===== src/rtl/servo_pwm_multi.sv =====
// Multi-channel hobby-servo PWM generator: one shared frame counter, double-buffered
// per-channel pulse widths, optional per-frame slew limiting.
module servo_pwm_multi #(
    parameter int N_CH      = 4,
    parameter int FRAME_CNT = 240000,
    parameter int MIN_T     = 12000,
    parameter int STEP      = 47,
    parameter int SLEW      = 0,
    parameter int CNT_W     = 20
) (
    input  logic             clk,
    input  logic             rst_n,
    input  logic             wr_en,
    input  logic [3:0]       wr_ch,
    input  logic [7:0]       wr_pos,
    input  logic [N_CH-1:0]  ch_en,
    output logic [N_CH-1:0]  srv_o,
    output logic             frame_o
);

    localparam int             DW       = CNT_W + 1;
    localparam logic [CNT_W-1:0] LAST_V   = CNT_W'(FRAME_CNT - 1);
    localparam logic [CNT_W-1:0] CENTRE_V = CNT_W'(MIN_T + 128 * STEP);
    localparam logic [CNT_W-1:0] MIN_V    = CNT_W'(MIN_T);
    localparam logic [CNT_W-1:0] STEP_V   = CNT_W'(STEP);
    localparam logic [CNT_W-1:0] SLEW_T   = CNT_W'(SLEW);
    localparam logic [DW-1:0]    SLEW_V   = DW'(SLEW);
    localparam logic [4:0]       NCH_V    = 5'(N_CH);

    logic [CNT_W-1:0] cnt;
    logic [CNT_W-1:0] tgt_t   [N_CH];
    logic [CNT_W-1:0] act_t   [N_CH];
    logic [CNT_W-1:0] act_nxt [N_CH];
    logic signed [CNT_W:0] diff [N_CH];
    logic [CNT_W:0]   mag     [N_CH];
    logic [N_CH-1:0]  en_act;

    logic             last;
    logic             wr_ok;
    logic [CNT_W-1:0] wr_t;

    assign last  = (cnt == LAST_V);
    assign wr_ok = wr_en && ({1'b0, wr_ch} < NCH_V);
    assign wr_t  = MIN_V + CNT_W'(wr_pos) * STEP_V;

    // Next active width: jump straight to target unless the step exceeds the slew limit.
    always_comb begin
        for (int i = 0; i < N_CH; i++) begin
            diff[i]    = $signed({1'b0, tgt_t[i]}) - $signed({1'b0, act_t[i]});
            mag[i]     = diff[i][CNT_W] ? -diff[i] : diff[i];
            act_nxt[i] = tgt_t[i];
            if (SLEW != 0 && mag[i] > SLEW_V) begin
                act_nxt[i] = diff[i][CNT_W] ? (act_t[i] - SLEW_T) : (act_t[i] + SLEW_T);
            end
        end
    end

    always_ff @(posedge clk or negedge rst_n) begin
        if (!rst_n) begin
            cnt     <= '0;
            en_act  <= '0;
            srv_o   <= '0;
            frame_o <= 1'b0;
            for (int i = 0; i < N_CH; i++) begin
                tgt_t[i] <= CENTRE_V;
                act_t[i] <= CENTRE_V;
            end
        end else begin
            cnt     <= last ? '0 : cnt + 1'b1;
            frame_o <= (cnt == '0);
            for (int i = 0; i < N_CH; i++) begin
                // Update reads the old target, so a same-cycle write lands next frame.
                if (wr_ok && wr_ch == 4'(i)) begin
                    tgt_t[i] <= wr_t;
                end
                if (last) begin
                    en_act[i] <= ch_en[i];
                    act_t[i]  <= act_nxt[i];
                end
                srv_o[i] <= en_act[i] & (cnt < act_t[i]);
            end
        end
    end

endmodule

===== config.mk =====
export PLATFORM = ihp-sg13g2
export DESIGN_NAME = servo_pwm_multi
export DESIGN_NICKNAME = d
export VERILOG_FILES = /design/src/rtl/servo_pwm_multi.sv
export SDC_FILE = /design/constraint.sdc
export NUM_CORES = 1
export LEC_CHECK = 0
export ABC_AREA = 1
export BUFFER_PORTS_ARGS = -buffer_cell sg13g2_buf_1
export CAP_MARGIN = 20
export CORE_MARGIN = 22
export CORE_UTILIZATION = 60
export DETAILED_ROUTE_END_ITERATION = 8
export PLACE_DENSITY = 0.76
export SYNTH_ARGS = -nofsm -noshare
export SYNTH_HDL_FRONTEND = slang
export SYNTH_SLANG_ARGS = --single-unit

===== constraint.sdc =====
create_clock -name clk -period 6.4 [get_ports clk]
set_clock_uncertainty 0.2 [all_clocks]
set_input_delay 1.28 -clock clk [delete_from_list [all_inputs] [get_ports clk]]
set_output_delay 1.28 -clock clk [all_outputs]
set_load 0.05 [all_outputs]

==> results of run 1 <==
==> logic make-up after synthesis <==
kind of cell | share of synthesized area, %
muxes | 2.89
buffers and inverters | 6.72
DFF | 50.6
AOI/OAI and AO/OA | 10.9
and+or+nand+nor | 23.8
xor gates and xnor gates | 5.13
==> power groups by stage <==
stage                     logic (mW)  registers [mW]  clock network (mW)
after global placement         0.303            1.49                   0
after global routing           0.357            1.49                1.12
after floorplan                0.242            1.47                   0
after CTS                      0.315            1.48                1.07
after detailed placement       0.313            1.49                   0
final                          0.315            1.48                1.07
==> stage by stage <==
stage	cell area, sq um	total power, mW	hold slack [ns]
after global placement	14700	1.79	0.0731
final	16200	2.87	0.0772
after global routing	16200	2.97	0.0847
after detailed placement	14700	1.81	0.0728
after CTS	16200	2.87	0.0826
after floorplan	14400	1.71	0.0603
==> layer usage <==
metal | global-route usage [%] | vias to the layer above | part of all wire [%]
Metal1 | - | 3439 | -
Metal2 | 20.1 | 2732 | 52
Metal3 | 13.6 | 120 | 45
Metal4 | 0.170 | 2 | 3.1
Metal5 | 0 | - | 0.059
==> path summary, 6_finish.rpt <==
| path | start | endpoint | slack (ns) | cells after the start |
|---|---|---|---|---|
| max | wr_pos[5] | act_nxt[74]$_DFFE_PN1P_ | 3.12 | 17 |
| min | cnt[19]$_DFF_PN0_ | cnt[19]$_DFF_PN0_ | 0.08 | 1 |
| max reg2reg | cnt[12]$_DFF_PN0_ | act_t[25]$_DFFE_PN1P_ | 4.11 | 10 |
| min reg2reg | cnt[19]$_DFF_PN0_ | cnt[19]$_DFF_PN0_ | 0.08 | 1 |
| max in group asynchronous | rst_n | act_nxt[31]$_DFFE_PN0P_ | 3.88 | 6 |
| min in group asynchronous | rst_n | act_nxt[21]$_DFFE_PN0P_ | 1.00 | 1 |
==> final cells by class <==
| type | instances | area [sq um] |
|---|---|---|
| clock inverter | 11 | 59.9 |
| fill | 1101 | 7140 |
| timing repair buffer | 82 | 595 |
| inverter | 111 | 621 |
| clock buffer | 49 | 1500 |
| multi-input combinational | 661 | 6150 |
| sequential | 149 | 7300 |
==> critical path: cells and delay by family <==
family | cells | cell delay (ns)
AND/OR/NAND/NOR | 10 | 0.89
XOR/XNOR | 5 | 0.89
buffers and inverters | 2 | 0.27
==> synthesized netlist by cell type, types with 3 or more instances <==
library cell | number | area [sq um]
inv_2 | 3 | 21.8
mux2_1 | 23 | 417
nand2_2 | 19 | 207
xor2_1 | 14 | 203
inv_1 | 106 | 577
dfrbpq_1 | 149 | 7300
a21oi_1 | 45 | 408
nand4_1 | 12 | 131
buf_1 | 31 | 225
nor2b_1 | 12 | 109
nor4_1 | 4 | 43.5
xnor2_1 | 37 | 537
a22oi_1 | 23 | 250
nor3_1 | 11 | 99.8
o21ai_1 | 94 | 853
nor2_1 | 76 | 552
buf_8 | 4 | 94.3
nand2_1 | 199 | 1440
nor2_2 | 5 | 54.4
nand2b_1 | 15 | 136
nand3b_1 | 4 | 50.8
nand3_1 | 57 | 517
==> flip-flops by register name, summed over array words and instances (netlist names) <==
register  count
act_nxt      60
act_t        60
cnt          20
en_act        4
srv_o         4
frame_o       1
==> results.tsv, run 1 <==
stage	metric	value	unit
drt	ant_nets	0	
floorplanning	io_pins	24	
hold_path	hold_class	reg2reg	
logic_synthesis	synth-seq-cells	149	
timing	layout_setup_ws	3.12	ns
finish	areaGrowthSynthToFinish	12.6	%
timing	final.setup.tns	0	ns
logic_synthesis	synth_cells	958	
floorplanning	fp.dieH	199	um
timing	maxSlewViolCount	0	
floorplanning	die-area	0.0396	sq mm
worst_setup_path	path_max_fanout	8	
status	violations	max-fanout violations	
global_routing	grt_antenna_before_repair	0	
worst_setup_path	slowest_delay	0.27	ns
finish	utilization	69.4	%
clock_network	clk_latency	0.37	ns
drt	routed_wl	23.8	mm
drt	first_iter_violations	358	
timing	rsz0062_at_grt	false	
floorplanning	start_util	61.7	%
clock_network	cts_tree	built	
floorplanning	rows	40	
finish	final_common_cell	nand2_1	
worst_setup_path	crit_slowest_cell	xnor2_1	
drt	vias	6293	
drt	wl_per_cell	22.4	um
floorplanning	nWellTaps	0	
logic_synthesis	avgSynthCellArea	15.1	sq um
timing	hold_viol	0	
power_and_ir_drop	clockPowerShare	37.3	%
worst_setup_path	critPathKind	in2reg	
worst_setup_path	crit_top_cell	nand2_2	
drt	dr.pass1.iters	4	
clock_network	h-tree-depth	5	
clock_network	numCtsBuffers	49	
place	pre_cts_ws	2.76	ns
finish	num_antenna_cells	0	
clock_network	cts_root_buffer	buf_8	
timing	relSlewSlack	88.6	%
floorplanning	coreArea	0.0234	sq mm
place	port_buffers	23	
drt	drcViolationCount	0	
global_routing	grt_max_degree	17	
finish	layout.cells.non_filler	1063	
global_routing	grt_pass1_vias	6320	
finish	final_nets	1073	
logic_synthesis	syn-cell-area	0.0144	sq mm
drt	wl_metal4	728	um
power_and_ir_drop	combPwrFrac	11.0	%
finish	layout-drive-gt1-share	7.81	%
clock_network	cts_resized	0	
power_and_ir_drop	p_sw_share	19.9	%
power_and_ir_drop	internal_power	2.30	mW
global_routing	grt-ovfl-total	0	
worst_setup_path	path_cells	buf_1, buf_1, xnor2_1, nand2_2, nand3_1, and2_1, xor2_1, xnor2_1, xor2_1, xor2_1, nand3_1, nand2_2, nand2_2, nand2_2, nand2_2, nand3_1, nand2_1	
power_and_ir_drop	power-per-cell-area	177	mW/mm^2
clock_network	clockBufferDepth	3	
clock_network	cts.sinks	149	
timing	period_share	51.3	%
clock_network	cts_setup_buffers	0	
finish	mostFrequentLayoutCells	nand2_1 (199), dfrbpq_1 (149), inv_1 (117)	
clock_network	ctsHoldBuffers	0	
place	dp_hpwl	18.2	mm
power_and_ir_drop	seqPwrFrac	51.7	%
logic_synthesis	synth_cell_types	31	
timing	setup_violations	0	
power_and_ir_drop	p_leak	551	nW
timing	worst-slew-pin-transition	0.286	ns
status	status	finished, violations left	
drt	wl_metal2	12.5	mm
logic_synthesis	synthFlopType	dfrbpq_1	
drt	routed-wl-metal3	10.6	mm
global_routing	grt_pass1_wl	38.7	mm
place	routabilityCongestion	0.484	
timing	drv_fanout	1	
timing	finalCriticalPeriod	3.28	ns
flow_run	max-cap-violations	0	
worst_setup_path	cp-start-kind	primary input	
power_and_ir_drop	switchingPower	571	uW
drt	vias_per_cell	5.92	
logic_synthesis	syn_nets	977	
floorplanning	die_w	199	um
global_routing	track_usage	8.29	%
clock_network	clkTransAtPathRegs	0.03	ns
worst_setup_path	cp.required	6.45	ns
power_and_ir_drop	max-vdd-ir-drop	0.00267	V
logic_synthesis	synth_warnings	1	
logic_synthesis	seq_area_frac_synth	50.6	%
place	dp_cells	1003	
timing	max_freq	305	MHz
worst_setup_path	critPathArrivalTime	3.33	ns
worst_setup_path	crit_path_end_kind	flip-flop	
(Power assumes the default switching activity.)
==> run 2: changes to the inputs <==
CORE_UTILIZATION = 56   (was 60)
PLACE_DENSITY = 0.75   (was 0.76)
clock period = 2.92 ns   (was 6.4 ns; I/O delays follow)
==> run 2 against run 1 <==
  * The flow still finishes with violations (max-fanout violations)
  * Total power grew 120%
  * Non-clock buffer count increased by 3
  * Combinational power increased by 120%
  * Critical path depth is 1 lower
  * Highest routed layer is now Metal4
  * Via count grew 2.3%
  * Final cell count grew 0.28%
  * Sequential share of layout area shrank 0.075 points
  * Die area grew 5.5%
  * Sequential cell count unchanged
  * Worst setup slack worse by 2.6 ns
==> results.tsv, run 2 (same netlist as run 1, synthesis figures left out) <==
stage	metric	value	unit	change
clock_network	cts_tree	built		
timing	max_freq	410	MHz	
drt	routed-wl-metal3	10.6	mm	-0.35%
timing	relSlewSlack	83.2	%	-5.4 points
global_routing	grt_pass1_wl	39.2	mm	+1.4%
power_and_ir_drop	max-vdd-ir-drop	0.00996	V	+270%
worst_setup_path	critPathKind	in2reg		
clock_network	numCtsBuffers	49		unchanged
global_routing	track_usage	7.91	%	-0.38 points
worst_setup_path	critPathArrivalTime	2.48	ns	-0.85 ns
worst_setup_path	ff2ff_path_depth	10		unchanged
floorplanning	io_pins	24		unchanged
drt	ant_nets	0		unchanged
timing	hold_slack	0.0781	ns	+0.000946 ns
floorplanning	die_w	204	um	+2.7%
timing	worst-slew-pin-transition	0.422	ns	+0.136 ns
timing	layout_setup_ws	0.483	ns	-2.64 ns
clock_network	h-tree-depth	5		unchanged
global_routing	grt_max_degree	17		unchanged
flow_run	max-cap-violations	0		unchanged
timing	setup_violations	0		unchanged
timing	hold_viol	0		unchanged
drt	wl_metal2	12.7	mm	+2.1%
drt	vias_per_cell	6.04		+2.0%
clock_network	clk_latency	0.37	ns	about the same
floorplanning	start_util	56.7	%	-5.0 points
place	dp_cells	1006		+0.30%
drt	first_iter_violations	316		-12%
finish	final_common_cell	nand2_1		
timing	drv_fanout	1		unchanged
finish	finalInstanceArea	0.0163	sq mm	+0.17%
clock_network	cts_root_buffer	buf_8		
worst_setup_path	crit_path_end_kind	flip-flop		
floorplanning	coreArea	0.0255	sq mm	+8.9%
hold_path	min_to	cnt[19]$_DFF_PN0_		
drt	wl_per_cell	22.8	um	+1.6%
worst_setup_path	r2r-end	act_t[13]$_DFFE_PN0P_		
timing	period_share	83.5	%	
worst_setup_path	reg2reg_from	cnt[9]$_DFF_PN0_		
timing	finalCriticalPeriod	2.44	ns	
finish	mostFrequentLayoutCells	nand2_1 (199), dfrbpq_1 (149), inv_1 (117)		
drt	wl_metal4	976	um	+34%
place	pre_cts_ws	0.0999	ns	-2.66 ns
global_routing	grt_antenna_before_repair	0		unchanged
worst_setup_path	cp-start-kind	primary input		
place	routabilityCongestion	0.500		+3.3%
finish	areaGrowthSynthToFinish	12.7	%	
finish	final_nets	1076		+0.28%
drt	vias	6439		+2.3%
timing	maxSlewViolCount	0		unchanged
clock_network	cts.sinks	149		unchanged
place	port_buffers	23		unchanged
clock_network	cts_setup_buffers	0		unchanged
drt	drcViolationCount	0		unchanged
drt	dr.pass1.iters	4		unchanged
timing	rsz0062_at_grt	false		
floorplanning	fp.dieH	204	um	+2.7%
clock_network	clkTransAtPathRegs	0.02	ns	about the same
hold_path	hold_start	cnt[19]$_DFF_PN0_		
finish	layout-drive-gt1-share	8.07	%	+0.26 points
finish	layout.cells.non_filler	1066		+0.28%
hold_path	whs_path_depth	1		unchanged
status	violations	max-fanout violations		
worst_setup_path	r2r_setup_slack	0.57	ns	-3.54 ns
power_and_ir_drop	totalPowerFinal	6.28	mW	+120%
place	placed_area	0.0147	sq mm	+0.19%
clock_network	clockBufferDepth	3		unchanged
clock_network	ctsHoldBuffers	0		unchanged
finish	num_antenna_cells	0		unchanged
floorplanning	nWellTaps	0		unchanged
global_routing	grt-ovfl-total	0		unchanged
status	status	finished, violations left		
finish	utilization	63.9	%	-5.6 points
worst_setup_path	path_max_fanout	8		unchanged
power_and_ir_drop	power-per-cell-area	386	mW/mm^2	+120%
global_routing	grt_pass1_vias	6409		+1.4%
floorplanning	die-area	0.0418	sq mm	+5.5%
place	dp_hpwl	17.7	mm	-2.7%
drt	routed_wl	24.3	mm	+1.9%
worst_setup_path	cp.required	2.96	ns	-3.49 ns
floorplanning	rows	42		+5.0%
timing	final.setup.tns	0	ns	unchanged
power_and_ir_drop	p_leak	673	nW	+22%
clock_network	cts_resized	0		unchanged
hold_path	hold_class	reg2reg		
-- run 2: how the worst max path moves through the flow --
stage,startpoint,end,slack [ns],depth (start not counted)
3_5_place_dp,wr_pos[4],act_nxt[53]$_DFFE_PN0P_,0.1,16
6_report,wr_pos[4],act_nxt[32]$_DFFE_PN0P_,0.48,16
5_1_grt,wr_pos[4],act_nxt[74]$_DFFE_PN1P_,0.25,19
3_3_place_gp,wr_pos[3],act_nxt[74]$_DFFE_PN1P_,0.19,15
2_1_floorplan,wr_pos[3],act_nxt[13]$_DFFE_PN0P_,0.48,15
4_1_cts,wr_pos[4],act_nxt[32]$_DFFE_PN0P_,0.50,16
-- run 2: area by class of cell --
cell class	instances	area [sq um]
Clock buffer	49	1500
Clock inverter	11	59.9
Inverter	111	621
Multi-Input combinational cell	661	6150
Sequential cell	149	7300
Timing Repair Buffer	85	622
Fill cell	1292	9200
-- run 2: report_power, final --
part | switching [mW] | internal (mW) | total [mW]
Sequential | 0.107 | 3.14 | 3.25
Clock | 0.708 | 1.63 | 2.34
Combinational | 0.434 | 0.255 | 0.689
Total | 1.25 | 5.03 | 6.28
-- run 2: per-layer routing --
metal	vias up	GRT usage, %	share of wire, %
Metal1	3454	-	-
Metal2	2820	19.6	52
Metal3	165	12.6	44
Metal4	0	0.181	4.0
Metal5	-	0	0
-- run 2: worst max-delay path, cell delays in order --
cell and delay [ns]:
buf_1 0.15, xnor2_1 0.25, nand2_2 0.10, nand3_1 0.07
and2_1 0.13, xor2_1 0.12, xnor2_1 0.12, xor2_1 0.18
xor2_1 0.19, nand3_1 0.16, nand2_2 0.07, nand2_2 0.06
nand2_2 0.04, nand2_2 0.11, nand3_1 0.07, nand2_1 0.06
